### src/rtl/mic_pdm_receiver.sv
// PDM microphone front end: drives M_CLK, counts ones over 128-bit windows, reports sample/magnitude/loud.
// Optional macro MIC_LOUD_HOLD_EN stretches loud for HOLD_CYCLES; otherwise loud is a one-cycle pulse.
module mic_pdm_receiver #(
    parameter int CLK_DIV     = 20,
    parameter int HOLD_CYCLES = 10000000
) (
    input  logic       CLK100MHZ,
    input  logic       CPU_RESETN,
    input  logic       enable,
    input  logic [6:0] threshold,
    input  logic       M_DATA,
    output logic       M_CLK,
    output logic       M_LR_SEL,
    output logic [7:0] sample,
    output logic [6:0] magnitude,
    output logic       sample_valid,
    output logic       loud
);

    typedef enum logic [1:0] {
        IDLE   = 2'd0,
        WARMUP = 2'd1,
        RUN    = 2'd2
    } state_t;

    localparam logic [7:0] DIV_LAST = 8'(CLK_DIV - 1);

    if (CLK_DIV < 2 || CLK_DIV > 255 || HOLD_CYCLES < 1) begin : g_bad_param
        $error("mic_pdm_receiver: CLK_DIV must be 2..255 and HOLD_CYCLES at least 1");
    end

    function automatic logic [6:0] dist_from_mid(input logic [7:0] v);
        if (v >= 8'd64) begin
            return 7'(v - 8'd64);
        end else begin
            return 7'(8'd64 - v);
        end
    endfunction

    logic [1:0] data_sync_r;
    state_t     state_r;
    logic [7:0] div_cnt_r;
    logic       mclk_r;
    logic [6:0] bit_cnt_r;
    logic [7:0] ones_r;
    logic [1:0] warm_cnt_r;
    logic [7:0] sample_r;
    logic [6:0] mag_r;
    logic       valid_r;
    logic       loud_r;

    logic       div_wrap_s;
    logic       capture_s;
    logic       window_done_s;
    logic [7:0] window_sum_s;
    logic [6:0] window_mag_s;
    logic       trip_s;

    // Divider wrap, capture strobe on the falling M_CLK edge, and window-completion arithmetic.
    always_comb begin
        div_wrap_s    = (div_cnt_r == DIV_LAST);
        capture_s     = div_wrap_s && mclk_r;
        window_done_s = capture_s && (bit_cnt_r == 7'd127);
        window_sum_s  = ones_r + {7'd0, data_sync_r[1]};
        window_mag_s  = dist_from_mid(window_sum_s);
        trip_s        = window_done_s && (state_r == RUN) && (threshold != 7'd0)
                        && (window_mag_s >= threshold);
    end

    // Two-flop synchronizer for the asynchronous PDM input.
    always_ff @(posedge CLK100MHZ or negedge CPU_RESETN) begin
        if (!CPU_RESETN) begin
            data_sync_r <= 2'b00;
        end else begin
            data_sync_r <= {data_sync_r[0], M_DATA};
        end
    end

    // Control FSM, clock divider, window accumulation and registered sample outputs.
    always_ff @(posedge CLK100MHZ or negedge CPU_RESETN) begin
        if (!CPU_RESETN) begin
            state_r    <= IDLE;
            div_cnt_r  <= 8'd0;
            mclk_r     <= 1'b0;
            bit_cnt_r  <= 7'd0;
            ones_r     <= 8'd0;
            warm_cnt_r <= 2'd0;
            sample_r   <= 8'd0;
            mag_r      <= 7'd0;
            valid_r    <= 1'b0;
        end else begin
            valid_r <= 1'b0;
            if (!enable) begin
                // Parking discards any partial window but keeps the last sample.
                state_r    <= IDLE;
                div_cnt_r  <= 8'd0;
                mclk_r     <= 1'b0;
                bit_cnt_r  <= 7'd0;
                ones_r     <= 8'd0;
                warm_cnt_r <= 2'd0;
            end else begin
                case (state_r)
                    IDLE: begin
                        state_r    <= WARMUP;
                        div_cnt_r  <= 8'd0;
                        mclk_r     <= 1'b0;
                        bit_cnt_r  <= 7'd0;
                        ones_r     <= 8'd0;
                        warm_cnt_r <= 2'd0;
                    end
                    WARMUP, RUN: begin
                        div_cnt_r <= div_wrap_s ? 8'd0 : div_cnt_r + 8'd1;
                        if (div_wrap_s) begin
                            mclk_r <= ~mclk_r;
                        end else begin
                            mclk_r <= mclk_r;
                        end
                        if (window_done_s) begin
                            bit_cnt_r <= 7'd0;
                            ones_r    <= 8'd0;
                            if (state_r == RUN) begin
                                sample_r <= window_sum_s;
                                mag_r    <= window_mag_s;
                                valid_r  <= 1'b1;
                            end else if (warm_cnt_r == 2'd3) begin
                                state_r    <= RUN;
                                warm_cnt_r <= 2'd0;
                            end else begin
                                warm_cnt_r <= warm_cnt_r + 2'd1;
                            end
                        end else if (capture_s) begin
                            bit_cnt_r <= bit_cnt_r + 7'd1;
                            ones_r    <= window_sum_s;
                        end else begin
                            bit_cnt_r <= bit_cnt_r;
                            ones_r    <= ones_r;
                        end
                    end
                    default: begin
                        state_r    <= IDLE;
                        div_cnt_r  <= 8'd0;
                        mclk_r     <= 1'b0;
                        bit_cnt_r  <= 7'd0;
                        ones_r     <= 8'd0;
                        warm_cnt_r <= 2'd0;
                    end
                endcase
            end
        end
    end

`ifdef MIC_LOUD_HOLD_EN
    localparam int                HOLD_W      = $clog2(HOLD_CYCLES + 1);
    localparam logic [HOLD_W-1:0] HOLD_RELOAD = HOLD_W'(HOLD_CYCLES - 1);

    logic [HOLD_W-1:0] hold_cnt_r;

    // Loud stretch: each trip reloads the hold so loud stays high HOLD_CYCLES cycles.
    always_ff @(posedge CLK100MHZ or negedge CPU_RESETN) begin
        if (!CPU_RESETN) begin
            loud_r     <= 1'b0;
            hold_cnt_r <= '0;
        end else if (!enable) begin
            loud_r     <= 1'b0;
            hold_cnt_r <= '0;
        end else if (trip_s) begin
            loud_r     <= 1'b1;
            hold_cnt_r <= HOLD_RELOAD;
        end else if (hold_cnt_r != '0) begin
            loud_r     <= loud_r;
            hold_cnt_r <= hold_cnt_r - HOLD_W'(1);
        end else begin
            loud_r     <= 1'b0;
            hold_cnt_r <= '0;
        end
    end
`else
    // Loud pulse coincident with the tripping sample_valid.
    always_ff @(posedge CLK100MHZ or negedge CPU_RESETN) begin
        if (!CPU_RESETN) begin
            loud_r <= 1'b0;
        end else begin
            loud_r <= enable && trip_s;
        end
    end
`endif

    assign M_CLK        = mclk_r;
    assign M_LR_SEL     = 1'b0;
    assign sample       = sample_r;
    assign magnitude    = mag_r;
    assign sample_valid = valid_r;
    assign loud         = loud_r;

endmodule

### config.mk
export PLATFORM = ihp-sg13g2
export DESIGN_NAME = mic_pdm_receiver
export DESIGN_NICKNAME = d
export VERILOG_FILES = /design/src/rtl/mic_pdm_receiver.sv
export SDC_FILE = /design/constraint.sdc
export NUM_CORES = 1
export LEC_CHECK = 0
export BUFFER_PORTS_ARGS = -buffer_cell sg13g2_buf_2
export CAP_MARGIN = 20
export CORE_ASPECT_RATIO = 1.2
export CORE_MARGIN = 20
export CORE_UTILIZATION = 55
export DETAILED_ROUTE_END_ITERATION = 10
export PLACE_DENSITY = 0.83
export SLEW_MARGIN = 10
export SYNTH_ARGS = -nofsm -noshare
export SYNTH_HDL_FRONTEND = slang
export SYNTH_SLANG_ARGS = --single-unit
export TNS_END_PERCENT = 5
### constraint.sdc
create_clock -name CLK100MHZ -period 2.05 [get_ports CLK100MHZ]
set_clock_uncertainty 0.05 [all_clocks]
set_input_delay 0.205 -clock CLK100MHZ [delete_from_list [all_inputs] [get_ports CLK100MHZ]]
set_output_delay 0.205 -clock CLK100MHZ [all_outputs]
set_load 0.02 [all_outputs]
==> results of run 1 <==
[report_power, final]
part,internal [mW],switching (mW)
Clock,0.164,0.188
Sequential,1.21,0.00213
Combinational,0.0225,0.0403
[layer usage]
layer   track usage (%)  routed length, um  up-vias
Metal2             17.2               4180      952
Metal3             8.78               2950       54
Metal1                -                  -     1084
Metal5                0                  0        -
Metal4                0                391        0
[kinds of logic (layout without fill, tap and decap cells)]
kind of cell,count (synthesis),after routing,share of synthesized area [%]
xor+xnor,26,26,8.22
mux,3,3,1.22
buf+inv,33,77,6.01
flops,46,46,49.1
compound gates,59,59,12.7
other cells,1,1,0.158
simple gates,119,119,22.6
[final cells by class]
type                    count  area (sq um)  share of cell area, %
repair buffers             50           425                   8.54
flip-flops and latches     46          2250                   45.3
clock buffers               9           131                   2.63
multi-input cells         207          2060                   41.4
tie cells                   1          7.26                  0.146
clock inverters             2          10.9                  0.219
inverters                  16          87.1                   1.75
[synthesized netlist by cell type, drive strengths merged]
cell and count:
a21o 3, a21oi 9, a221oi 5, a22oi 3, and2 5, and3 4, and4 3, buf 17
dfrbpq 46, inv 16, mux2 3, nand2 30, nand2b 10, nand3 5, nand3b 1, nand4 6
nor2 38, nor2b 3, nor3 6, nor4 3, o21ai 39, or2 3, or3 2, tielo 1
xnor2 13, xor2 13
[per-stage QoR]
step	worst slack (ns)	cells	total power [mW]	instance area, sq um	util [%]
4_1_cts	0.281	330	1.64	4950	63.1
5_1_grt	0.0622	331	1.68	4970	63.3
3_3_place_gp	0.341	319	1.29	4810	61.3
2_1_floorplan	0.597	287	1.26	4590	-
6_report	0.266	331	1.63	4970	63.3
3_5_place_dp	0.303	319	1.29	4810	61.3
[sequential cells by signal, indices dropped and copies added, names as in the netlist]
name          cells
div_cnt_r         8
ones_r            8
sample            8
bit_cnt_r         7
magnitude         6
data_sync_r       2
state_r           2
warm_cnt_r        2
M_CLK             1
loud              1
sample_valid      1
[timing repair]
action | in CTS | in global routing
setup buffers | 0 | 0
hold endpoints to repair | 0 | 1
endpoints found under the setup margin | 0 | 0
hold buffers | 0 | 1
[how the worst max path moves through the flow]
stage / to / startpoint
after global routing: sample[5]$_DFFE_PN0P_ / div_cnt_r[4]$_DFF_PN0_
after global placement: loud$_DFF_PN0_ / ones_r[2]$_DFFE_PN0P_
after detailed placement: loud$_DFF_PN0_ / ones_r[1]$_DFFE_PN0P_
after CTS: loud$_DFF_PN0_ / ones_r[1]$_DFFE_PN0P_
final: loud$_DFF_PN0_ / ones_r[1]$_DFFE_PN0P_
after floorplan: loud$_DFF_PN0_ / ones_r[2]$_DFFE_PN0P_
[tightest hold or removal path: stages]
cell and delay (ns):
buf_2 0.07, inv_1 0.07, a21oi_1 0.04
==> results.tsv, run 1 <==
stage	metric	value	unit
status	status	finished clean	
clock_network	Worst-path clk slew	0.05	ns
die	Initial Utilization	58.5	%
timing	fmax	561	MHz
timing	Final Hold Viols	0	
logic_synthesis	syn_area_per_cell	16.0	sq um
timing	Hold WS	0.150	ns
route	Antenna Nets Post-Route	0	
critical_path	worst path required time	2.08	ns
timing	relative slew slack	83.5	%
timing	RSZ-0062 raised after global routing	false	
die	Die Span Y	140	um
critical_path	CP Class	register to register	
power	Leak	202	nW
logic_synthesis	leading area contributor after synthesis	dfrbpq_1	
critical_path	CP Max Fanout	8	
die	core region area	0.00785	sq mm
finish	layout cell share with drive strength beyond 1	13.6	%
global_routing	gr usage total	6.21	%
logic_synthesis	top cell type's share of synthesized area	49.1	%
critical_path	crit-path max cell delay	0.25	ns
timing	post-route setup TNS	0	ns
clock_network	clock tree from TritonCTS	built	
finish	antenna cell count	0	
job	maxcap violations	0	
place	gp weighted congestion	0.506	
route	DR pass1 iterations	5	
min_path	Hold Path Cell Cnt	3	
critical_path	CP Capture Type	register	
finish	FILL cells	402	
place	port bufs	28	
timing	max-fanout violation count	0	
clock_network	clk buf depth	2	
clock_network	CTS buffer count	9	
finish	nets	342	
min_path	HP Class	primary input to register	
critical_path	FF-to-FF End	loud$_DFF_PN0_	
logic_synthesis	mapped cell area	0.00459	sq mm
logic_synthesis	sequential area share after synthesis	49.1	%
finish	commonest non-fill, non-tap cell in the layout	dfrbpq_1	
logic_synthesis	Mapped Nets	298	
die	Ports	30	
logic_synthesis	Syn Inst Count	287	
timing	final period utilization	87.0	%
critical_path	Critical Path Most Common Cell	a221oi_1	
route	Via density	6.31	
die	Core Rows	25	
critical_path	Critical Path, Cell by Cell	and4_1 -> buf_1 -> a21oi_1 -> a221oi_1 -> nand2b_1 -> o21ai_1 -> a221oi_1 -> o21ai_1 -> a221oi_1	
critical_path	worst path bufs/invs	1	
critical_path	Arr. time, crit path	1.82	ns
min_path	worst hold start	enable	
global_routing	number of global-route vias before repair	2008	
die	Chip Width	123	um
clock_network	CTS H-tree lvls	3	
clock_network	Clock Latency Late Sink	0.23	ns
global_routing	grt ovf	0	
timing	min Tclk post-route	1.78	ns
critical_path	CP Depth	9	
route	drt wl/cell	22.7	um
power	Pwr per Cell Area	328	mW/mm^2
critical_path	Slowest-stage cell, CP	dfrbpq_1	
finish	P&R area growth vs syn	8.22	%
global_routing	largest net degree at the start of global routing	9	
clock_network	number of cells upsized or downsized after cts	0	
die	TAP cells	0	
clock_network	clock sink total	46	
place	post-DP HPWL	5880	um
clock_network	root buf cell	buf_4	
timing	worst slew pin tran	0.413	ns
min_path	Worst Hold End	warm_cnt_r[1]$_DFFE_PN0P_	
finish	most frequent cells in the layout	dfrbpq_1, o21ai_1, nor2_1	
die	die area	0.0173	sq mm
critical_path	r2r setup slk	0.27	ns
critical_path	Top delay family on crit path	compound AO/OA/AOI/OAI gates	
route	drt drc	0	
logic_synthesis	Yosys warning count	1	
logic_synthesis	number of synthesized register bits	46	
logic_synthesis	Yosys cell types	34	
route	Iter 0 DRT Violations	156	
route	total wire length	7520	um
power	peak supply drop	2.82	mV
critical_path	Worst Setup Start Kind	register	
global_routing	first-pass GRT wire length	12100	um
global_routing	initial antenna violation count	0	
critical_path	Reg-to-Reg Start	ones_r[1]$_DFFE_PN0P_	
route	via count	2090	
logic_synthesis	largest cells by area after synthesis	dfrbpq_1, o21ai_1, nor2_1	
timing	Slew Limit Fails	0	
timing	final setup fails	0	
critical_path	Worst R2R Path Depth	9	
No activity file was read; power rests on OpenSTA's default activity.
==> run 2, diff against run 1 <==
Settings changed: CTS_BUF_LIST set to sg13g2_buf_8, CTS_CLUSTER_DIAMETER set to 40.
==> run 2 against run 1 <==
Net effect:
- via count fell by 0.19%
- total power rose by 12%
- clock power rose by 55%
- design area rose by 1.3%
- sequential cell count did not move
- critical endpoint unchanged
- largest power group unchanged
==> results.tsv, run 2 (same netlist as run 1, synthesis figures left out) <==
stage	metric	value	unit
timing	relative slew slack	82.6	%
place	dpl ws	0.303	ns
clock_network	clock tree from TritonCTS	built	
clock_network	Clock Latency Late Sink	0.17	ns
finish	final std cell area, no fill	0.00503	sq mm
place	post-DP HPWL	5880	um
global_routing	initial antenna violation count	0	
timing	max-fanout violation count	0	
timing	Hold WS	0.0684	ns
critical_path	CP Max Fanout	8	
route	Antenna Nets Post-Route	0	
route	DR pass1 iterations	4	
job	maxcap violations	0	
die	Initial Utilization	58.5	%
power	peak supply drop	3.13	mV
global_routing	first-pass GRT wire length	12100	um
place	gp weighted congestion	0.506	
critical_path	Critical Path, Cell by Cell	and4_1 -> buf_1 -> a21oi_1 -> a221oi_1 -> nand2b_1 -> o21ai_1 -> a221oi_1 -> o21ai_1 -> a221oi_1	
global_routing	largest net degree at the start of global routing	9	
timing	Slew Limit Fails	0	
finish	nets	341	
route	drt drc	0	
power	Leak	203	nW
timing	final setup fails	0	
timing	final setup margin	0.255	ns
timing	worst slew pin tran	0.436	ns
place	port bufs	28	
timing	RSZ-0062 raised after global routing	false	
global_routing	number of global-route vias before repair	2012	
clock_network	CTS Hold Bufs	0	
power	Pwr per Cell Area	363	mW/mm^2
finish	antenna cell count	0	
critical_path	worst path required time	2.03	ns
die	Ports	30	
min_path	HP Class	primary input to register	
global_routing	gr usage total	6.25	%
critical_path	Worst Setup Start Kind	register	
route	total wire length	7530	um
critical_path	crit-path max cell delay	0.24	ns
finish	FILL cells	394	
finish	P&R area growth vs syn	9.64	%
route	via count	2086	
timing	fmax	557	MHz
clock_network	root buf cell	buf_8	
die	Chip Width	123	um
critical_path	CP Capture Type	register	
route	Iter 0 DRT Violations	150	
critical_path	Slowest-stage cell, CP	dfrbpq_1	
timing	Final Hold Viols	0	
die	TAP cells	0	
clock_network	Worst-path clk slew	0.03	ns
timing	final period utilization	87.6	%
global_routing	grt ovf	0	
clock_network	setup bufs post-CTS	0	
finish	layout cell share with drive strength beyond 1	13.6	%
die	die area	0.0173	sq mm
critical_path	Critical Path Most Common Cell	a221oi_1	
die	core region area	0.00785	sq mm
timing	post-route setup TNS	0	ns
finish	most frequent cells in the layout	dfrbpq_1, o21ai_1, nor2_1	
clock_network	number of cells upsized or downsized after cts	0	
clock_network	clock sink total	46	
route	Via density	6.32	
clock_network	CTS buffer count	9	
clock_network	CTS H-tree lvls	3	
status	status	finished clean	
critical_path	CP Class	register to register	
finish	Finished Layout Cells	330	
place	placed insts	319	
route	drt wl/cell	22.8	um
clock_network	clk buf depth	2	
finish	commonest non-fill, non-tap cell in the layout	dfrbpq_1	
place	placed cell areas	0.00481	sq mm
die	Core Rows	25	
critical_path	Arr. time, crit path	1.77	ns
die	Die Span Y	140	um
timing	min Tclk post-route	1.80	ns
==> run 2: changes by cell type in the layout (fill, tap and decap cells not counted), sizes merged <==
| cell | before | now |
|---|---|---|
| dlygate4sd3 | 1 | 0 |
==> run 2: final cells by class <==
class / instances / area (sq um) / area share (%)
inverter: 16 / 87.1 / 1.73
multi-input combinational: 207 / 2060 / 40.8
clock inverter: 2 / 10.9 / 0.216
sequential: 46 / 2250 / 44.8
clock buffer: 9 / 212 / 4.22
timing repair buffer: 49 / 408 / 8.11
tie: 1 / 7.26 / 0.144
==> run 2: report_power, final <==
group / internal [mW] / total (mW) / switching (mW)
combinational: 0.0215 / 0.0616 / 0.0401
clock: 0.325 / 0.547 / 0.221
sequential: 1.22 / 1.22 / 0.00210
total: 1.56 / 1.83 / 0.263
==> run 2: critical path: cells and delay by family, from the launching register on <==
family | cells | cell delay, ns
buffers and inverters | 1 | 0.19
DFF | 1 | 0.24
AOI/OAI and AO/OA | 6 | 0.79
and+or+nand+nor | 2 | 0.37
==> run 2: through the flow <==
stage	total power, mW	util (%)
2_1_floorplan	1.26	-
3_3_place_gp	1.29	61.3
3_5_place_dp	1.29	61.3
4_1_cts	1.83	64.2
5_1_grt	1.87	64.2
6_report	1.83	64.2
==> run 2: worst paths after layout <==
path | from | endpoint | slack (ns) | depth (start not counted)
max in group asynchronous | CPU_RESETN | div_cnt_r[5]$_DFF_PN0_ | 1.27 | 3
setup / recovery | ones_r[1]$_DFFE_PN0P_ | loud$_DFF_PN0_ | 0.25 | 9
hold reg to reg | data_sync_r[0]$_DFF_PN0_ | data_sync_r[1]$_DFF_PN0_ | 0.15 | 0
setup reg to reg | ones_r[1]$_DFFE_PN0P_ | loud$_DFF_PN0_ | 0.25 | 9
hold / removal | M_DATA | data_sync_r[0]$_DFF_PN0_ | 0.07 | 1
min in group asynchronous | CPU_RESETN | state_r[1]$_DFFE_PN0P_ | 0.23 | 1
==> run 2: layer usage <==
metal / GRT usage, % / routed length [um] / share of wire [%] / vias up
Metal1: - / - / - / 1080
Metal2: 16.9 / 4280 / 57 / 959
Metal3: 9.13 / 3000 / 40 / 47
Metal4: 0 / 252 / 3.3 / 0
Metal5: 0 / 0 / 0 / -
==> run 3, diff against run 2 <==
Clock period 2.05 ns to 2.3 ns, I/O delays scaled along.
==> run 3 against run 2 <==
Net effect:
- core utilization down 0.12 points
- design area down 0.18%
- total power down 11%
- sequential power down 11%
- routed wire length down 0.48%
- count of clock-buffer cells in the layout unchanged
- non-clock buffer count down 1
- clock power down 12%
- sequential share of layout area up 0.081 points
==> results.tsv, run 3 (same netlist as run 1, synthesis figures left out) <==
stage	metric	value	unit
clock_network	CTS buffer count	9	
min_path	HP Class	primary input to register	
route	Via density	6.16	
global_routing	grt ovf	0	
timing	Final Hold Viols	0	
critical_path	r2r setup slk	0.45	ns
global_routing	initial antenna violation count	0	
route	drt drc	0	
place	port bufs	28	
finish	FILL cells	392	
finish	nets	340	
global_routing	largest net degree at the start of global routing	9	
timing	final setup fails	0	
place	gp weighted congestion	0.509	
clock_network	setup bufs post-CTS	0	
die	TAP cells	0	
clock_network	clock tree from TritonCTS	built	
die	Chip Width	123	um
place	placed cell areas	0.00480	sq mm
global_routing	gr usage total	6.04	%
power	Pwr per Cell Area	323	mW/mm^2
clock_network	clk buf depth	2	
route	total wire length	7490	um
finish	antenna cell count	0	
timing	post-route setup TNS	0	ns
critical_path	CP Capture Type	register	
power	peak supply drop	3.58	mV
route	DR pass1 iterations	4	
clock_network	Worst-path clk slew	0.03	ns
timing	max-fanout violation count	0	
critical_path	Worst Setup Start Kind	register	
die	core region area	0.00785	sq mm
finish	commonest non-fill, non-tap cell in the layout	dfrbpq_1	
route	Antenna Nets Post-Route	0	
finish	P&R area growth vs syn	9.44	%
critical_path	Arr. time, crit path	1.84	ns
finish	layout cell share with drive strength beyond 1	13.4	%
critical_path	Critical Path, Cell by Cell	inv_1 -> nor4_1 -> nand3_1 -> nor3_2 -> nand3_1 -> buf_1 -> buf_1 -> buf_1 -> o21ai_1	
route	via count	2026	
critical_path	worst path required time	2.29	ns
critical_path	Slowest-stage cell, CP	nand3_1	
timing	relative slew slack	84.1	%
timing	final period utilization	80.4	%
finish	final std cell area, no fill	0.00503	sq mm
clock_network	number of cells upsized or downsized after cts	0	
die	die area	0.0173	sq mm
power	Leak	204	nW
global_routing	first-pass GRT wire length	11800	um
critical_path	CP Max Fanout	8	
global_routing	number of global-route vias before repair	1956	
route	Iter 0 DRT Violations	105	
timing	worst slew pin tran	0.400	ns
die	Initial Utilization	58.5	%
clock_network	clock sink total	46	
timing	min Tclk post-route	1.85	ns
clock_network	Clock Latency Late Sink	0.17	ns
place	post-DP HPWL	5890	um
finish	most frequent cells in the layout	dfrbpq_1, o21ai_1, nor2_1	
critical_path	CP Class	register to register	
clock_network	root buf cell	buf_8	
timing	fmax	541	MHz
die	Ports	30	
timing	RSZ-0062 raised after global routing	false	
job	maxcap violations	0	
route	drt wl/cell	22.8	um
critical_path	crit-path max cell delay	0.25	ns
clock_network	CTS Hold Bufs	0	
timing	Slew Limit Fails	0	
die	Core Rows	25	
status	status	finished clean	
clock_network	CTS H-tree lvls	3	
die	Die Span Y	140	um
critical_path	Critical Path Most Common Cell	buf_1	
run 3: changes by cell type in the layout (fill, tap and decap cells not counted), sizes merged:
cell | previous run | this run
buf | 58 | 57
run 3: layout make-up:
cell class | instances | area (sq um) | area share (%)
clock buffers | 9 | 212 | 4.22
clock inverters | 2 | 10.9 | 0.217
inverters | 16 | 87.1 | 1.73
multi-input cells | 207 | 2060 | 40.9
flip-flops and latches | 46 | 2250 | 44.8
tie cells | 1 | 7.26 | 0.144
repair buffers | 48 | 399 | 7.94
run 3: through the flow:
step	instances	total power, mW	utilization [%]	hold slack (ns)	setup WS [ns]
after floorplan	287	1.12	-	0.134	0.847
after global placement	318	1.15	61.2	0.135	0.584
after detailed placement	318	1.15	61.2	0.137	0.466
after CTS	329	1.63	64.0	0.0873	0.445
after global routing	329	1.66	64.0	0.0732	0.269
final	329	1.62	64.0	0.0952	0.452
run 3: worst paths after layout:
check / start / cells after the start / end
max: div_cnt_r[4]$_DFF_PN0_ / 9 / sample[4]$_DFFE_PN0P_
min: M_DATA / 1 / data_sync_r[0]$_DFF_PN0_
max reg2reg: div_cnt_r[4]$_DFF_PN0_ / 9 / sample[4]$_DFFE_PN0P_
min reg2reg: data_sync_r[0]$_DFF_PN0_ / 0 / data_sync_r[1]$_DFF_PN0_
max in group asynchronous: CPU_RESETN / 4 / bit_cnt_r[3]$_DFFE_PN0P_
min in group asynchronous: CPU_RESETN / 1 / data_sync_r[0]$_DFF_PN0_
run 3: critical path: cells and delay by family (launching register included):
| kind | cells | cell delay [ns] |
|---|---|---|
| buf+inv | 4 | 0.49 |
| simple gates | 4 | 0.83 |
| flops | 1 | 0.22 |
| compound gates | 1 | 0.12 |
run 3: metal layers:
metal   routed length (um)  vias up  part of all wire [%]  track usage, %
Metal5                   0        -                     0               0
Metal4                 215        0                   2.9           0.138
Metal3                2920       45                    39            8.58
Metal2                4360      902                    58            16.5
Metal1                   -     1079                     -               -
run 3: where the power goes:
| group | switching [mW] | internal [mW] |
|---|---|---|
| sequential | 0.00187 | 1.08 |
| clock | 0.193 | 0.290 |
| combinational | 0.0349 | 0.0192 |
| total | 0.230 | 1.39 |
